### src/rtl/inst_queue_pkg.sv
// Shared types and sizing for the fetch-to-issue instruction queue.
// Optional same-cycle bypass is enabled by defining IQ_BYPASS_EN.
package inst_queue_pkg;

  localparam int IQ_DEPTH  = 16;
  localparam int IQ_ADDR_W = 4;
  localparam int INST_W    = 32;
  localparam int IADDR_W   = 32;

  typedef logic [INST_W-1:0]  inst_t;
  typedef logic [IADDR_W-1:0] iaddr_t;

  typedef struct packed {
    iaddr_t pred_target;
    logic   pred_taken;
    iaddr_t pc;
    inst_t  inst;
  } iq_entry_t;

  localparam int IQ_ENTRY_W = $bits(iq_entry_t);

endpackage

### src/rtl/inst_queue_if.sv
// Fetch/issue bus of the instruction queue.
// slave is the queue side, master drives fetch data and iq_re.
interface inst_queue_if;
  import inst_queue_pkg::*;

  logic   if_valid;
  inst_t  if_inst;
  iaddr_t if_pc;
  logic   if_pred_taken;
  iaddr_t if_pred_target;

  logic   iq_full;
  logic   iq_empty;
  inst_t  iq_inst;
  iaddr_t iq_pc;
  logic   iq_pred_taken;
  iaddr_t iq_pred_target;
  logic   iq_re;

  modport slave (
    input  if_valid,
    input  if_inst,
    input  if_pc,
    input  if_pred_taken,
    input  if_pred_target,
    input  iq_re,
    output iq_full,
    output iq_empty,
    output iq_inst,
    output iq_pc,
    output iq_pred_taken,
    output iq_pred_target
  );

  modport master (
    output if_valid,
    output if_inst,
    output if_pc,
    output if_pred_taken,
    output if_pred_target,
    output iq_re,
    input  iq_full,
    input  iq_empty,
    input  iq_inst,
    input  iq_pc,
    input  iq_pred_taken,
    input  iq_pred_target
  );

endinterface

### src/rtl/iq_storage.sv
// Entry array of the instruction queue.
// One synchronous write port, one asynchronous read port.
module iq_storage
  import inst_queue_pkg::*;
#(
  parameter int DEPTH  = IQ_DEPTH,
  parameter int ADDR_W = IQ_ADDR_W
) (
  input  logic              clk,
  input  logic              we,
  input  logic [ADDR_W-1:0] waddr,
  input  iq_entry_t         wdata,
  input  logic [ADDR_W-1:0] raddr,
  output iq_entry_t         rdata
);

  iq_entry_t mem [DEPTH];

  // Contents are qualified by count, so no clear on reset.
  always_ff @(posedge clk) begin
    if (we) begin
      mem[waddr] <= wdata;
    end
  end

  assign rdata = mem[raddr];

endmodule

### src/rtl/inst_queue.sv
// Circular instruction FIFO between fetch and issue, show-ahead head.
// IQ_BYPASS_EN: empty queue forwards if_* straight to iq_*.
module inst_queue
  import inst_queue_pkg::*;
#(
  parameter int DEPTH  = IQ_DEPTH,
  parameter int ADDR_W = IQ_ADDR_W
) (
  input  logic         clk,
  input  logic         rst,
  input  logic         flush,
  inst_queue_if.slave  bus
);

  localparam logic [ADDR_W:0] CNT_FULL =
    DEPTH[ADDR_W:0];
  localparam logic [ADDR_W:0] CNT_ONE =
    {{ADDR_W{1'b0}}, 1'b1};
  localparam logic [ADDR_W-1:0] PTR_ONE =
    {{(ADDR_W-1){1'b0}}, 1'b1};

  logic [ADDR_W-1:0] head;
  logic [ADDR_W-1:0] tail;
  logic [ADDR_W:0]   count;

  logic      is_empty;
  logic      is_full;
  logic      push;
  logic      pop;
  logic      bypass;
  logic      consumed;
  iq_entry_t wr_entry;
  iq_entry_t rd_entry;
  iq_entry_t out_entry;

  assign is_empty = (count == '0);
  assign is_full  = (count == CNT_FULL);

  assign wr_entry = '{
    pred_target: bus.if_pred_target,
    pred_taken:  bus.if_pred_taken,
    pc:          bus.if_pc,
    inst:        bus.if_inst
  };

`ifdef IQ_BYPASS_EN
  assign bypass   = is_empty && bus.if_valid
                    && !flush;
  assign consumed = bypass && bus.iq_re;
`else
  assign bypass   = 1'b0;
  assign consumed = 1'b0;
`endif

  // A bypassed-and-consumed instruction never enters the array.
  assign push = bus.if_valid && !is_full
                && !consumed;
  assign pop  = bus.iq_re && !is_empty;

  iq_storage #(
    .DEPTH  (DEPTH),
    .ADDR_W (ADDR_W)
  ) u_storage (
    .clk   (clk),
    .we    (push && !flush),
    .waddr (tail),
    .wdata (wr_entry),
    .raddr (head),
    .rdata (rd_entry)
  );

  always_ff @(posedge clk or negedge rst) begin
    if (!rst) begin
      head  <= '0;
      tail  <= '0;
      count <= '0;
    end else if (flush) begin
      head  <= '0;
      tail  <= '0;
      count <= '0;
    end else begin
      if (push) begin
        tail <= tail + PTR_ONE;
      end
      if (pop) begin
        head <= head + PTR_ONE;
      end
      unique case (1'b1)
        (push && !pop): count <= count + CNT_ONE;
        (pop && !push): count <= count - CNT_ONE;
        default:        count <= count;
      endcase
    end
  end

  always_comb begin
    out_entry = '0;
    unique case (1'b1)
      !is_empty: out_entry = rd_entry;
      bypass:    out_entry = wr_entry;
      default:   out_entry = '0;
    endcase
  end

  assign bus.iq_empty       = is_empty && !bypass;
  assign bus.iq_full        = is_full;
  assign bus.iq_inst        = out_entry.inst;
  assign bus.iq_pc          = out_entry.pc;
  assign bus.iq_pred_taken  = out_entry.pred_taken;
  assign bus.iq_pred_target = out_entry.pred_target;

endmodule

### src/flat_wrapper.sv
// flat-port wrapper written by rule: the top's interface ports become plain ports
module inst_queue_flat import inst_queue_pkg::*;
#(
  parameter int DEPTH  = IQ_DEPTH,
  parameter int ADDR_W = IQ_ADDR_W
)
  (clk, rst, flush, bus_if_valid, bus_if_inst, bus_if_pc, bus_if_pred_taken, bus_if_pred_target, bus_iq_re, bus_iq_full, bus_iq_empty, bus_iq_inst, bus_iq_pc, bus_iq_pred_taken, bus_iq_pred_target);
  inst_queue_if bus_i ();
  input  logic clk;
  input  logic rst;
  input  logic flush;
  input wire logic [$bits(bus_i.if_valid)-1:0] bus_if_valid;
  input wire logic [$bits(bus_i.if_inst)-1:0] bus_if_inst;
  input wire logic [$bits(bus_i.if_pc)-1:0] bus_if_pc;
  input wire logic [$bits(bus_i.if_pred_taken)-1:0] bus_if_pred_taken;
  input wire logic [$bits(bus_i.if_pred_target)-1:0] bus_if_pred_target;
  input wire logic [$bits(bus_i.iq_re)-1:0] bus_iq_re;
  output wire logic [$bits(bus_i.iq_full)-1:0] bus_iq_full;
  output wire logic [$bits(bus_i.iq_empty)-1:0] bus_iq_empty;
  output wire logic [$bits(bus_i.iq_inst)-1:0] bus_iq_inst;
  output wire logic [$bits(bus_i.iq_pc)-1:0] bus_iq_pc;
  output wire logic [$bits(bus_i.iq_pred_taken)-1:0] bus_iq_pred_taken;
  output wire logic [$bits(bus_i.iq_pred_target)-1:0] bus_iq_pred_target;
  assign bus_i.if_valid = bus_if_valid;
  assign bus_i.if_inst = bus_if_inst;
  assign bus_i.if_pc = bus_if_pc;
  assign bus_i.if_pred_taken = bus_if_pred_taken;
  assign bus_i.if_pred_target = bus_if_pred_target;
  assign bus_i.iq_re = bus_iq_re;
  assign bus_iq_full = bus_i.iq_full;
  assign bus_iq_empty = bus_i.iq_empty;
  assign bus_iq_inst = bus_i.iq_inst;
  assign bus_iq_pc = bus_i.iq_pc;
  assign bus_iq_pred_taken = bus_i.iq_pred_taken;
  assign bus_iq_pred_target = bus_i.iq_pred_target;
  inst_queue #(.DEPTH(DEPTH), .ADDR_W(ADDR_W)) u_core (.clk(clk), .rst(rst), .flush(flush), .bus(bus_i));
endmodule
### config.mk
export PLATFORM = ihp-sg13g2
export DESIGN_NAME = inst_queue_flat
export DESIGN_NICKNAME = d
export VERILOG_FILES = /design/src/rtl/inst_queue_pkg.sv /design/src/rtl/inst_queue_if.sv /design/src/rtl/iq_storage.sv /design/src/rtl/inst_queue.sv /design/src/flat_wrapper.sv
export SDC_FILE = /design/constraint.sdc
export NUM_CORES = 1
export LEC_CHECK = 0
export BUFFER_PORTS_ARGS = -buffer_cell sg13g2_buf_2
export CAP_MARGIN = 20
export CORE_ASPECT_RATIO = 0.6
export CORE_MARGIN = 20
export CORE_UTILIZATION = 55
export DETAILED_ROUTE_END_ITERATION = 8
export GPL_ROUTABILITY_DRIVEN = 0
export PLACE_DENSITY = 0.83
export SLEW_MARGIN = 20
export SYNTH_ARGS = -nofsm -noshare
export SYNTH_HDL_FRONTEND = slang
export SYNTH_HIERARCHICAL = 1
export SYNTH_SLANG_ARGS = --single-unit
### constraint.sdc
create_clock -name clk -period 1.6 [get_ports clk]
set_clock_uncertainty 0.1 [all_clocks]
set_input_delay 0.32 -clock clk [delete_from_list [all_inputs] [get_ports clk]]
set_output_delay 0.32 -clock clk [all_outputs]
set_load 0.005 [all_outputs]
After elaboration in Yosys (flattened, before gate mapping)
Memory sizes are Yosys's and may differ from the RTL's. Index checks and enable logic that the tools add are counted.

Register bits: 13. Bits in writable memories: 1552. Bits of input ports: 102. Logic and storage cells: 32. Memories kept: 1.

Add/sub/neg operators: 4. Equality and inequality tests: 1. Multiplexer cells: 9. Reductions and logical operators: 14.

Memory list: u_core.u_storage.mem (depth 16, width 97, rd ports 1, clocked after Yosys merged registers in 0, wr ports 1, line iq_storage.sv:17) `iq_entry_t mem [DEPTH];`.

Operators by type and width (number): $mux W97 (1); $mux W4 (4); $pmux W5 S2 (1); $add A4 B1 Y4 const B (2); $add A5 B1 Y5 const B (1); $eq A5 B5 Y1 const B (1); $logic_and A1 B1 Y1 (5); $logic_not A1 Y1 (5); $logic_not A5 Y1 (1); $mux W5 (1); $sub A5 B1 Y5 const B (1); $reduce_bool A2 Y1 (2); $reduce_bool A3 Y1 (1); $mux W1 (2).

Logic depth before layout (Yosys ltp)
Gate-level depths: netlist (run 1).

Word-level depth: 7. Depth in mapped cells: 11. Gate-level depth less buffers: 8.

Cells and area by module
Netlist (run 1), hierarchy kept.

Modules (own cells, without submodules): iq_storage (instances 1, cells an instance 4335, area an instance 131552.9 µm², seq. area each 76030.6 µm²); inst_queue (instances 1, cells an instance 207, area an instance 2703.5 µm², seq. area each 636.9 µm²).

Worst setup path before layout (run 1)
OpenSTA, ideal clock, no wires.

Path type: input-to-reg. Start: in flush. End: mem u_core/u_storage/mem[1][66] (netlist name). Library setup time: 0.122 ns. Data arrival time: 1.411 ns. Path slack: -0.033 ns. Cell stages on the path: 10. Path buffers: 5. Cells stage by stage: buf_4 > buf_1 > nor2_1 > nor2b_2 > nand2_2 > nor3_2 > buf_8 > buf_16 > buf_16 > mux2_1.

Longest elaborated chain between the ends: 4.

Ends and longest elaborated chain: from (decl) (line flat_wrapper.sv:11) `input logic flush;`; $logic_not A1 Y1 (line inst_queue.sv:65) `.we (push && !flush),`; $logic_and A1 B1 Y1 (line inst_queue.sv:65); $mux W1 (line iq_storage.sv:21) `if (we) begin`; $mux W1 (not written as such) (line iq_storage.sv:22) `mem[waddr] <= wdata;`; to (decl) (line iq_storage.sv:17).

Every way passes these cells.

==> results of run 1 <==
synth_stat cells:
cell type  number
inv_1           6
nor3_2          4
xor2_1          2
mux2_1       1597
nor3_1          2
tiehi           1
a22oi_1         4
buf_16         32
buf_8         155
a221oi_1        4
nor2b_2         4
mux4_1        435
buf_4          75
buf_2          55
nand2_2         2
or2_1           1
and2_1          2
or3_1           3
and3_1          2
a21o_1          2
nand4_1        11
nor2_2          9
nand2_1        38
nand2b_1       44
a21oi_1        45
nand3b_1        2
nor2_1         38
and4_1          1
nand3_1        25
nor2b_1       121
nand2b_2        3
o21ai_1        48
dfrbpq_1     1565
buf_1         204
logic make-up (layout without fill, tap and decap cells):
group | Yosys count | after routing | share of synthesized area (%)
XOR/XNOR | 2 | 2 | 0.02162
buffers and inverters | 527 | 1675 | 6.114
flip-flops | 1565 | 1565 | 57.11
multiplexers | 2032 | 2032 | 33.93
AND/OR/NAND/NOR | 312 | 312 | 2.103
AO/OA/AOI/OAI | 103 | 103 | 0.7229
other | 1 | 1552 | 0.005406
worst paths after layout:
kind	startpoint	end	cells past startpoint
max	u_core/head[2]$_DFFE_PN0P_	bus_iq_pc[30]	10
min	bus_if_pc[27]	u_core/u_storage/mem[6][59]$_DFFE_PP_	3
max reg2reg	u_core/count[3]$_DFFE_PN0P_	u_core/u_storage/mem[8][54]$_DFFE_PP_	13
min reg2reg	u_core/u_storage/mem[7][3]$_DFFE_PP_	u_core/u_storage/mem[7][3]$_DFFE_PP_	1
max in group asynchronous	rst	u_core/head[2]$_DFFE_PN0P_	3
min in group asynchronous	rst	u_core/count[0]$_DFFE_PN0P_	2
layout by cell type, fill, tap and decap left out, types with 3 or more instances in the layout:
master / n
nand3_1: 25
dlygate4sd3_1: 94
nand2_2: 5
buf_2: 290
a221oi_1: 4
nand2b_1: 44
a21oi_2: 32
o21ai_1: 48
inv_1: 4
buf_1: 434
a21oi_1: 13
nor2_1: 13
or3_1: 3
mux4_1: 435
a22oi_1: 4
nor2_2: 34
nor2b_2: 57
nor3_2: 4
nand2_1: 35
dfrbpq_2: 6
mux2_1: 1596
buf_4: 35
nor2b_1: 68
buf_8: 239
dfrbpq_1: 1559
nand2b_2: 3
buf_16: 577
tiehi: 1552
nand4_1: 11
per-layer routing:
layer   global-route usage, %  part of all wire, %
Metal2                  28.49                   54
Metal3                  19.37                   42
Metal4                 0.3025                  4.0
Metal5                      0                0.028
state kept, by name, indices dropped and copies added, names as in the netlist:
signal and count:
u_core/u_storage/mem 1552, u_core/head 4, u_core/count 5, u_core/tail 4
stage by stage:
step	worst slack, ns	instance area (sq um)	total power [mW]
floorplan	0.0005189	145500	63.73
global placement	-0.2247	154800	65.82
detailed placement	-0.2574	154800	66.13
CTS	-0.6977	171000	101.0
global route	-0.8186	177500	104.3
finish	-0.6762	177500	102.4
cell type report:
class / instances / area (sq um)
clock buffers: 250 / 11320
multi-input cells: 2449 / 49840
fillers: 7903 / 63500
inverters: 6 / 36.29
tie cells: 1552 / 11260
flip-flops and latches: 1565 / 76680
repair buffers: 1419 / 28320
power breakdown:
part           internal, mW  total (mW)  switching (mW)
sequential             57.1        58.4            1.32
clock                  22.7        34.9            12.2
combinational          5.42        8.99            3.56
worst min-delay path: stages:
cell    delay (ns)
buf_2         0.06
buf_1         0.14
mux2_1        0.14
what timing repair did:
action	CTS	global route
hold buffers	94	0
hold endpoints to repair	357	0
gates resized for setup	295	387
pin swaps	41	57
setup buffers	62	176
setup endpoints to repair	467	859
==> metrics.yaml, run 1 <==
antenna_found_initial: 1
std_cell_rows: 100
die_area_sq_mm: 0.2865
track_usage_pct: 11.82
syn_to_final_growth_pct: 32.18
dp_hpwl_um: 188700
htreeDepth: 5
grt_setup_unrepaired: "yes"
tns_ns: -65.42
grt.overflow.total: 0
fmax_mhz: 439.3
final_core_util_pct: 73.65
dr.first_iter.drc_count: 2610
syn_avg_cell_area_sq_um: 29.56
tritoncts: "done"
cp_num_buf_inv: 5
crit_slowest_cell: "dfrbpq_2"
drt_pass1_iterations: 5
cp_top_family: "buffers and inverters"
worst_pin_slew_ns: 0.2862
worst_slack_ns: -0.6762
power_density_mw_per_mm2: 576.8
status: "finished, violations left"
cts.sinks: 1565
synth.cell_area_sq_mm: 0.1343
synth_top_area_share_pct: 57.11
cp_slowest_stage_delay_ns: 0.23
clock_latency_ns: 0.43
fin_hold_ws_ns: 0.1539
crit_chain: "buf_16 > buf_16 > buf_1 > buf_8 > nand2_1 > nand3_1 > nand3_1 > a22oi_1 > nor2b_2 > buf_2"
drc_errors: 0
fp.dieH_um: 422.7
die_width_um: 677.8
synth_area_leader_cell: "dfrbpq_1"
n_tap_cell: 0
grt_pass1_vias: 48540
routed-wl-metal4_um: 12070
numCtsBuffers: 245
drv_cap: 0
ant_nets: 0
synth_seq_cells: 1565
layout_min_cycle_time_ns: 2.276
yosysSeqAreaShare_pct: 57.11
synth_warnings: 5
setup_viol_count_final: 632
cts.reportedPaths.clkPinSlew_ns: 0.03
end_kind: "primary output"
clockBufferDepth: 4
viasPerCell: 6.455
r2r_slack_ns: -0.14
grt_pass1_wl_um: 397900
diodes: 0
wl_per_cell_um: 41.55
ir_drop_mv: 32.50
final.period_utilization_pct: 142.3
maxSlewHeadroom_pct: 88.58
hold_violations: 0
port-buffer-count: 200
arrival_ns: 1.86
root_buffer: "buf_16"
netlist_instances: 4542
worstSetupStartpointType: "register"
drv_fanout: 1
num_vias: 46740
synth_cell_types: 34
fin_nets: 7340
synthTopCellsByArea: "dfrbpq_1 (57%), mux2_1 (22%), mux4_1 (12%)"
p_leak_nw: 5984
routed_wl_um: 300900
maxSlewViolCount: 0
drive_gt1_share_pct: 17.76
dr_wl_metal3_um: 126500
crit_fanout: 8
violations: "fanout limit, setup timing"
grt_max_degree: 17
placedCellCount: 6678
required_ns: 1.18
io_pins: 201
core_area_sq_mm: 0.2410
initial_utilization_pct: 55.72
critPathKind: "register to primary output"
final_cells: 7241
drt-metal2-wl_um: 162200
hp-class: "primary input to register"
Note: power is estimated with default switching activity, not from simulation.
==> run 2: changes to the inputs <==
--- a/config.mk
+++ b/config.mk
@@ -7,9 +7,11 @@
 export LEC_CHECK = 0
 export BUFFER_PORTS_ARGS = -buffer_cell sg13g2_buf_2
 export CAP_MARGIN = 20
+export CELL_PAD_IN_SITES_DETAIL_PLACEMENT = 0
+export CELL_PAD_IN_SITES_GLOBAL_PLACEMENT = 1
 export CORE_ASPECT_RATIO = 0.6
 export CORE_MARGIN = 20
-export CORE_UTILIZATION = 55
+export CORE_UTILIZATION = 49
 export DETAILED_ROUTE_END_ITERATION = 8
 export GPL_ROUTABILITY_DRIVEN = 0
 export PLACE_DENSITY = 0.83
==> run 2 against run 1 <==
Against the previous run:
- final cell count hardly changed
- the run still ends with fanout limit, setup timing unresolved
- largest cell class unchanged
- via count is 9.0% lower
- clock power is 1% lower
==> metrics.yaml, run 2 (same netlist as run 1, synthesis figures left out) <==
cts.reportedPaths.clkPinSlew_ns: 0.02  # was 0.03 ns
dp_worst_setup_slack_ns: -0.2204  # was -0.2574 ns
die_area_sq_mm: 0.3188  # was 0.2865 sq mm
r2r_slack_ns: -0.29  # was -0.14 ns
numCtsBuffers: 245  # unchanged
initial_utilization_pct: 49.61  # was 55.72%
internal_power_mw: 85.11  # was 85.22 mW
fin_area_sq_mm: 0.1784  # was 0.1775 sq mm
final.period_utilization_pct: 134.9  # was 142.3%
fp.dieH_um: 445.5  # was 422.7 um
switchingPower_mw: 16.08  # was 17.13 mW
wl_per_cell_um: 35.83  # was 41.55 um
n_tap_cell: 0  # unchanged
grt_setup_unrepaired: "yes"  # unchanged
fin_hold_ws_ns: 0.1427  # was 0.1539 ns
dr.first_iter.drc_count: 1468  # was 2610
drc_errors: 0  # unchanged
critPathKind: "register to primary output"  # unchanged
dp_hpwl_um: 186700  # was 188700 um
grt_pass1_vias: 47430  # was 48.54k
violations: "fanout limit, setup timing"  # unchanged
port-buffer-count: 200  # unchanged
layout_min_cycle_time_ns: 2.159  # was 2.276 ns
drt_pass1_iterations: 7  # was 5
antenna_found_initial: 3  # was 1
grt_max_degree: 17  # unchanged
setup_viol_count_final: 1607  # was 632
grt_pass1_wl_um: 376400  # was 397900 um
ant_nets: 0  # unchanged
power_density_mw_per_mm2: 567.2  # was 576.8 mW/mm^2
crit_fanout: 8  # unchanged
reg_top3: "u_core/u_storage/mem x1552, u_core/count x5"  # unchanged
end_kind: "primary output"  # unchanged
diodes: 0  # unchanged
clock_latency_ns: 0.43  # about the same
swShare_pct: 15.89  # was 16.74%
layout_commonest_cell: "mux2_1"  # unchanged
p_seq_share_pct: 57.6  # was 57.1%
num_vias: 42520  # was 46.74k
status: "finished, violations left"  # unchanged
fmax_mhz: 463.3  # was 439.3 MHz
required_ns: 1.18  # about the same
p_leak_nw: 7641  # was 5984 nW
io_pins: 201  # unchanged
grt.overflow.total: 0  # unchanged
core_area_sq_mm: 0.2706  # was 0.2410 sq mm
routed_wl_um: 259500  # was 300900 um
cts.sinks: 1565  # unchanged
die_width_um: 715.8  # was 677.8 um
drv_cap: 0  # unchanged
tns_ns: -268.68  # was -65.42 ns
viasPerCell: 5.870  # was 6.455
track_usage_pct: 10.03  # was 11.82%
drive_gt1_share_pct: 17.91  # was 17.76%
worstSetupStartpointType: "register"  # unchanged
hp-class: "primary input to register"  # unchanged
maxSlewHeadroom_pct: 88.98  # was 88.58%
drv_fanout: 1  # unchanged
syn_to_final_growth_pct: 32.88  # was 32.18%
htreeDepth: 5  # unchanged
root_buffer: "buf_16"  # unchanged
power.share.clock_pct: 34.1  # about the same
ir_drop_mv: 8.844  # was 32.50 mV
combPwrFrac_pct: 8.3  # was 8.8%
clockBufferDepth: 4  # unchanged
largest_reg_flops: 1552  # unchanged
top_register: "u_core/u_storage/mem"  # unchanged
std_cell_rows: 106  # was 100
placedCellCount: 6670  # was 6678
fin_nets: 7342  # was 7340
maxSlewViolCount: 0  # unchanged
worst_slack_ns: -0.5585  # was -0.6762 ns
hold_violations: 0  # unchanged
tritoncts: "done"  # unchanged
arrival_ns: 1.74  # was 1.86 ns
placed_area_sq_mm: 0.1541  # was 0.1548 sq mm
worst_pin_slew_ns: 0.2763  # was 0.2862 ns
layout_common_cells: "mux2_1 (1597), dfrbpq_1 (1560), tiehi (1552), buf_16 (614), mux4_1 (435)"  # was mux2_1 (1596), dfrbpq_1 (1559), tiehi (1552), buf_16 (577), mux4_1 (435)
final_cells: 7243  # was 7241
==> run 2: cell types whose count changed in the layout (fill, tap and decap cells not counted), moves of 6 or more <==
cell	previous run	this run
a21oi_2	32	25
buf_8	239	216
a21oi_1	13	20
buf_2	290	301
nor2_2	34	28
nor2_1	13	19
buf_1	434	421
buf_16	577	614
==> run 2: worst paths after layout <==
| check | depth (start not counted) | startpoint | endpoint |
|---|---|---|---|
| max in group asynchronous | 3 | rst | u_core/head[2]$_DFFE_PN0P_ |
| min | 4 | flush | u_core/tail[1]$_DFFE_PN0P_ |
| min in group asynchronous | 2 | rst | u_core/count[4]$_DFFE_PN0P_ |
| max reg2reg | 14 | u_core/count[2]$_DFFE_PN0P_ | u_core/u_storage/mem[0][14]$_DFFE_PP_ |
| min reg2reg | 1 | u_core/u_storage/mem[8][3]$_DFFE_PP_ | u_core/u_storage/mem[8][3]$_DFFE_PP_ |
| max | 9 | u_core/head[2]$_DFFE_PN0P_ | bus_iq_pc[6] |
==> run 2: metrics by stage <==
stage / utilization (%) / power [mW]
floorplan: - / 63.73
global placement: 56.96 / 65.88
detailed placement: 56.96 / 66.06
CTS: 62.87 / 101.0
global route: 65.93 / 103.6
finish: 65.93 / 101.2
==> run 2: cell type report <==
class,count,area [sq um]
Fill cell,11000,92200
Sequential cell,1565,76680
Multi-Input combinational cell,2449,49800
Timing Repair Buffer,1421,29300
Clock buffer,250,11320
Tie cell,1552,11260
Inverter,6,39.92
==> run 2: repair_timing <==
item / CTS / global route
pin swaps: 30 / 44
setup buffers: 75 / 189
hold buffers: 89 / 0
setup endpoints to repair: 596 / 1652
endpoints found under the hold margin: 465 / 0
resized for setup: 273 / 505
gates cloned: 0 / 0
==> run 2: critical path, cell delays in order (launching register included) <==
cell	delay, ns
dfrbpq_2	0.22
buf_16	0.11
buf_8	0.08
buf_8	0.07
buf_16	0.09
buf_16	0.08
mux4_1	0.25
mux4_1	0.22
nor2b_2	0.09
buf_2	0.08
==> run 2: power groups by stage <==
stage,clock (mW),sequential [mW],combinational [mW]
detailed placement,0,58.6,7.44
finish,34.5,58.2,8.43
global route,36.1,58.4,9.08
global placement,0,58.5,7.34
CTS,34.7,58.2,8.07
floorplan,0,58.2,5.57
==> run 2: routing by layer <==
metal   track usage (%)  wire length [um]  vias to the layer above
Metal4          0.05688              2231                        6
Metal5                0                28                        -
Metal3            17.56            121400                      326
Metal2            22.99            135900                    19870
Metal1                -                 -                    22320
==> run 3: changes to the inputs <==
--- a/config.mk
+++ b/config.mk
@@ -15,6 +15,7 @@
 export DETAILED_ROUTE_END_ITERATION = 8
 export GPL_ROUTABILITY_DRIVEN = 0
 export PLACE_DENSITY = 0.83
+export REMOVE_ABC_BUFFERS = 1
 export SLEW_MARGIN = 20
 export SYNTH_ARGS = -nofsm -noshare
 export SYNTH_HDL_FRONTEND = slang
==> run 3 against run 2 <==
Against the previous run:
- count of clock-buffer cells in the layout stayed put
- die area is the same
- sequential power is essentially flat
- design area fell by 0.32%
- total power up 0.16%
- highest routed layer unchanged
- register-to-register slack better by 0.06 ns
- via count decreased by 0.16%
- the flow still finishes with violations (fanout limit, setup timing)
- largest power group unchanged
==> metrics.yaml, run 3 (same netlist as run 1, synthesis figures left out) <==
critPathKind: "register to primary output"  # unchanged
r2r-start: "u_core/count[2]$_DFFE_PN0P_"  # unchanged
reg_top3: "u_core/u_storage/mem x1552, u_core/count x5"  # unchanged
tritoncts: "done"  # unchanged
worstSetupStartpointType: "register"  # unchanged
crit_top_cell: "buf_16"  # unchanged
cts.reportedPaths.clkPinSlew_ns: 0.02  # about the same
root_buffer: "buf_16"  # unchanged
wl_per_cell_um: 36.52  # was 35.83 um
syn_to_final_growth_pct: 32.45  # was 32.88%
r2r_slack_ns: -0.23  # was -0.29 ns
grt_max_degree: 17  # unchanged
fin_hold_ws_ns: 0.09662  # was 0.1427 ns
fin_area_sq_mm: 0.1778  # was 0.1784 sq mm
cp_top_family: "multiplexers"  # was buffers and inverters
hold_violations: 0  # unchanged
std_cell_rows: 106  # unchanged
core_area_sq_mm: 0.2706  # unchanged
holdPathStages: 2  # was 4
fmax_mhz: 456.3  # was 463.3 MHz
clockBufferDepth: 4  # unchanged
cp_num_buf_inv: 5  # was 6
port-buffer-count: 200  # unchanged
maxSlewViolCount: 0  # unchanged
final_core_util_pct: 65.72  # was 65.93%
ant_nets: 0  # unchanged
hp-class: "primary input to register"  # unchanged
maxSlewHeadroom_pct: 88.86  # was 88.98%
worst_pin_slew_ns: 0.2793  # was 0.2763 ns
drv_fanout: 1  # unchanged
crit_slowest_cell: "mux4_1"  # unchanged
largest_reg_flops: 1552  # unchanged
worst_slack_ns: -0.5915  # was -0.5585 ns
numCtsBuffers: 245  # unchanged
arrival_ns: 1.77  # was 1.74 ns
dr.first_iter.drc_count: 1318  # was 1468
crit_cells: 8  # was 9
num_vias: 42450  # was 42.52k
p_leak_nw: 7641  # about the same
dp_hpwl_um: 194200  # was 186700 um
end_kind: "primary output"  # unchanged
top_register: "u_core/u_storage/mem"  # unchanged
required_ns: 1.18  # about the same
routed_wl_um: 265200  # was 259500 um
htreeDepth: 5  # unchanged
dp_worst_setup_slack_ns: -0.3641  # was -0.2204 ns
violations: "fanout limit, setup timing"  # unchanged
drv_cap: 0  # unchanged
io_pins: 201  # unchanged
min_from: "bus_if_inst[26]"  # was flush
antenna_found_initial: 3  # unchanged
viasPerCell: 5.845  # was 5.870
n_tap_cell: 0  # unchanged
die_width_um: 715.8  # unchanged
grt_pass1_vias: 47540  # was 47.43k
cp_slowest_stage_delay_ns: 0.27  # was 0.25 ns
reg2regPathDepth: 13  # was 14
power_density_mw_per_mm2: 569.9  # was 567.2 mW/mm^2
grt_setup_unrepaired: "yes"  # unchanged
drc_errors: 0  # unchanged
grt_pass1_wl_um: 381400  # was 376400 um
crit_chain: "buf_16 > buf_16 > buf_8 > buf_16 > mux4_1 > mux4_1 > nor2b_2 > buf_2"  # was buf_16 > buf_8 > buf_8 > buf_16 > buf_16 > mux4_1 > mux4_1 > nor2b_2 > buf_2
status: "finished, violations left"  # unchanged
drt_pass1_iterations: 5  # was 7
startpoint: "u_core/head[2]$_DFFE_PN0P_"  # unchanged
ir_drop_mv: 35.97  # was 8.844 mV
placedCellCount: 6711  # was 6670
clock_latency_ns: 0.45  # was 0.43 ns
final.period_utilization_pct: 137.0  # was 134.9%
cts.sinks: 1565  # unchanged
layout_common_cells: "mux2_1 (1589), dfrbpq_1 (1559), tiehi (1552), buf_16 (580), mux4_1 (435)"  # was mux2_1 (1597), dfrbpq_1 (1560), tiehi (1552), buf_16 (614), mux4_1 (435)
setup_viol_count_final: 1577  # was 1607
final_cells: 7263  # was 7243
placed_area_sq_mm: 0.1543  # was 0.1541 sq mm
fp.dieH_um: 445.5  # unchanged
layout_commonest_cell: "mux2_1"  # unchanged
fin_nets: 7362  # was 7342
diodes: 0  # unchanged
crit_fanout: 8  # unchanged
die_area_sq_mm: 0.3188  # unchanged
layout_min_cycle_time_ns: 2.192  # was 2.159 ns
track_usage_pct: 10.24  # was 10.03%
grt.overflow.total: 0  # unchanged
initial_utilization_pct: 49.61  # unchanged
drive_gt1_share_pct: 18.16  # was 17.91%
[run 3: changes by cell type in the layout (fill, tap and decap cells not counted), moves of 8 or more]
cell	change
mux2_2	+8
mux2_1	-8
buf_8	+20
buf_16	-34
buf_1	+11
buf_4	+28
[run 3: repair_timing]
action | 4_1_cts | 5_1_grt
hold endpoints to repair | 421 | 0
pin swaps | 26 | 44
endpoints found under the setup margin | 1560 | 1577
setup buffers | 41 | 188
gates resized for setup | 246 | 548
hold buffers | 90 | 0
[run 3: per-stage QoR]
step,power (mW),TNS [ns]
6_report,101.4,-191.89
5_1_grt,103.7,-370.24
4_1_cts,101.1,-89.78
3_5_place_dp,66.27,-324.35
3_3_place_gp,66.08,-330.46
2_1_floorplan,65.73,-4172.79
[run 3: final timing paths]
check	end
max	bus_iq_pc[22]
min	u_core/u_storage/mem[7][26]$_DFFE_PP_
max reg2reg	u_core/u_storage/mem[0][27]$_DFFE_PP_
min reg2reg	u_core/u_storage/mem[2][22]$_DFFE_PP_
max in group asynchronous	u_core/head[3]$_DFFE_PN0P_
min in group asynchronous	u_core/count[4]$_DFFE_PN0P_
[run 3: final cells by class]
type | instances | area [sq um]
fillers | 11080 | 92780
flip-flops and latches | 1565 | 76680
multi-input cells | 2449 | 49840
repair buffers | 1441 | 28680
clock buffers | 250 | 11320
tie cells | 1552 | 11260
inverters | 6 | 47.17
[run 3: layer usage]
| layer | vias up | GRT usage [%] | wire [um] |
|---|---|---|---|
| Metal1 | 22350 | - | - |
| Metal2 | 19840 | 21.91 | 130700 |
| Metal3 | 251 | 19.19 | 133000 |
| Metal4 | 9 | 0.01939 | 1493 |
| Metal5 | - | 0 | 49 |
[run 3: power by group]
part	internal, mW	switching [mW]
logic	5.34	3.16
clock network	22.7	11.9
registers	57.1	1.16
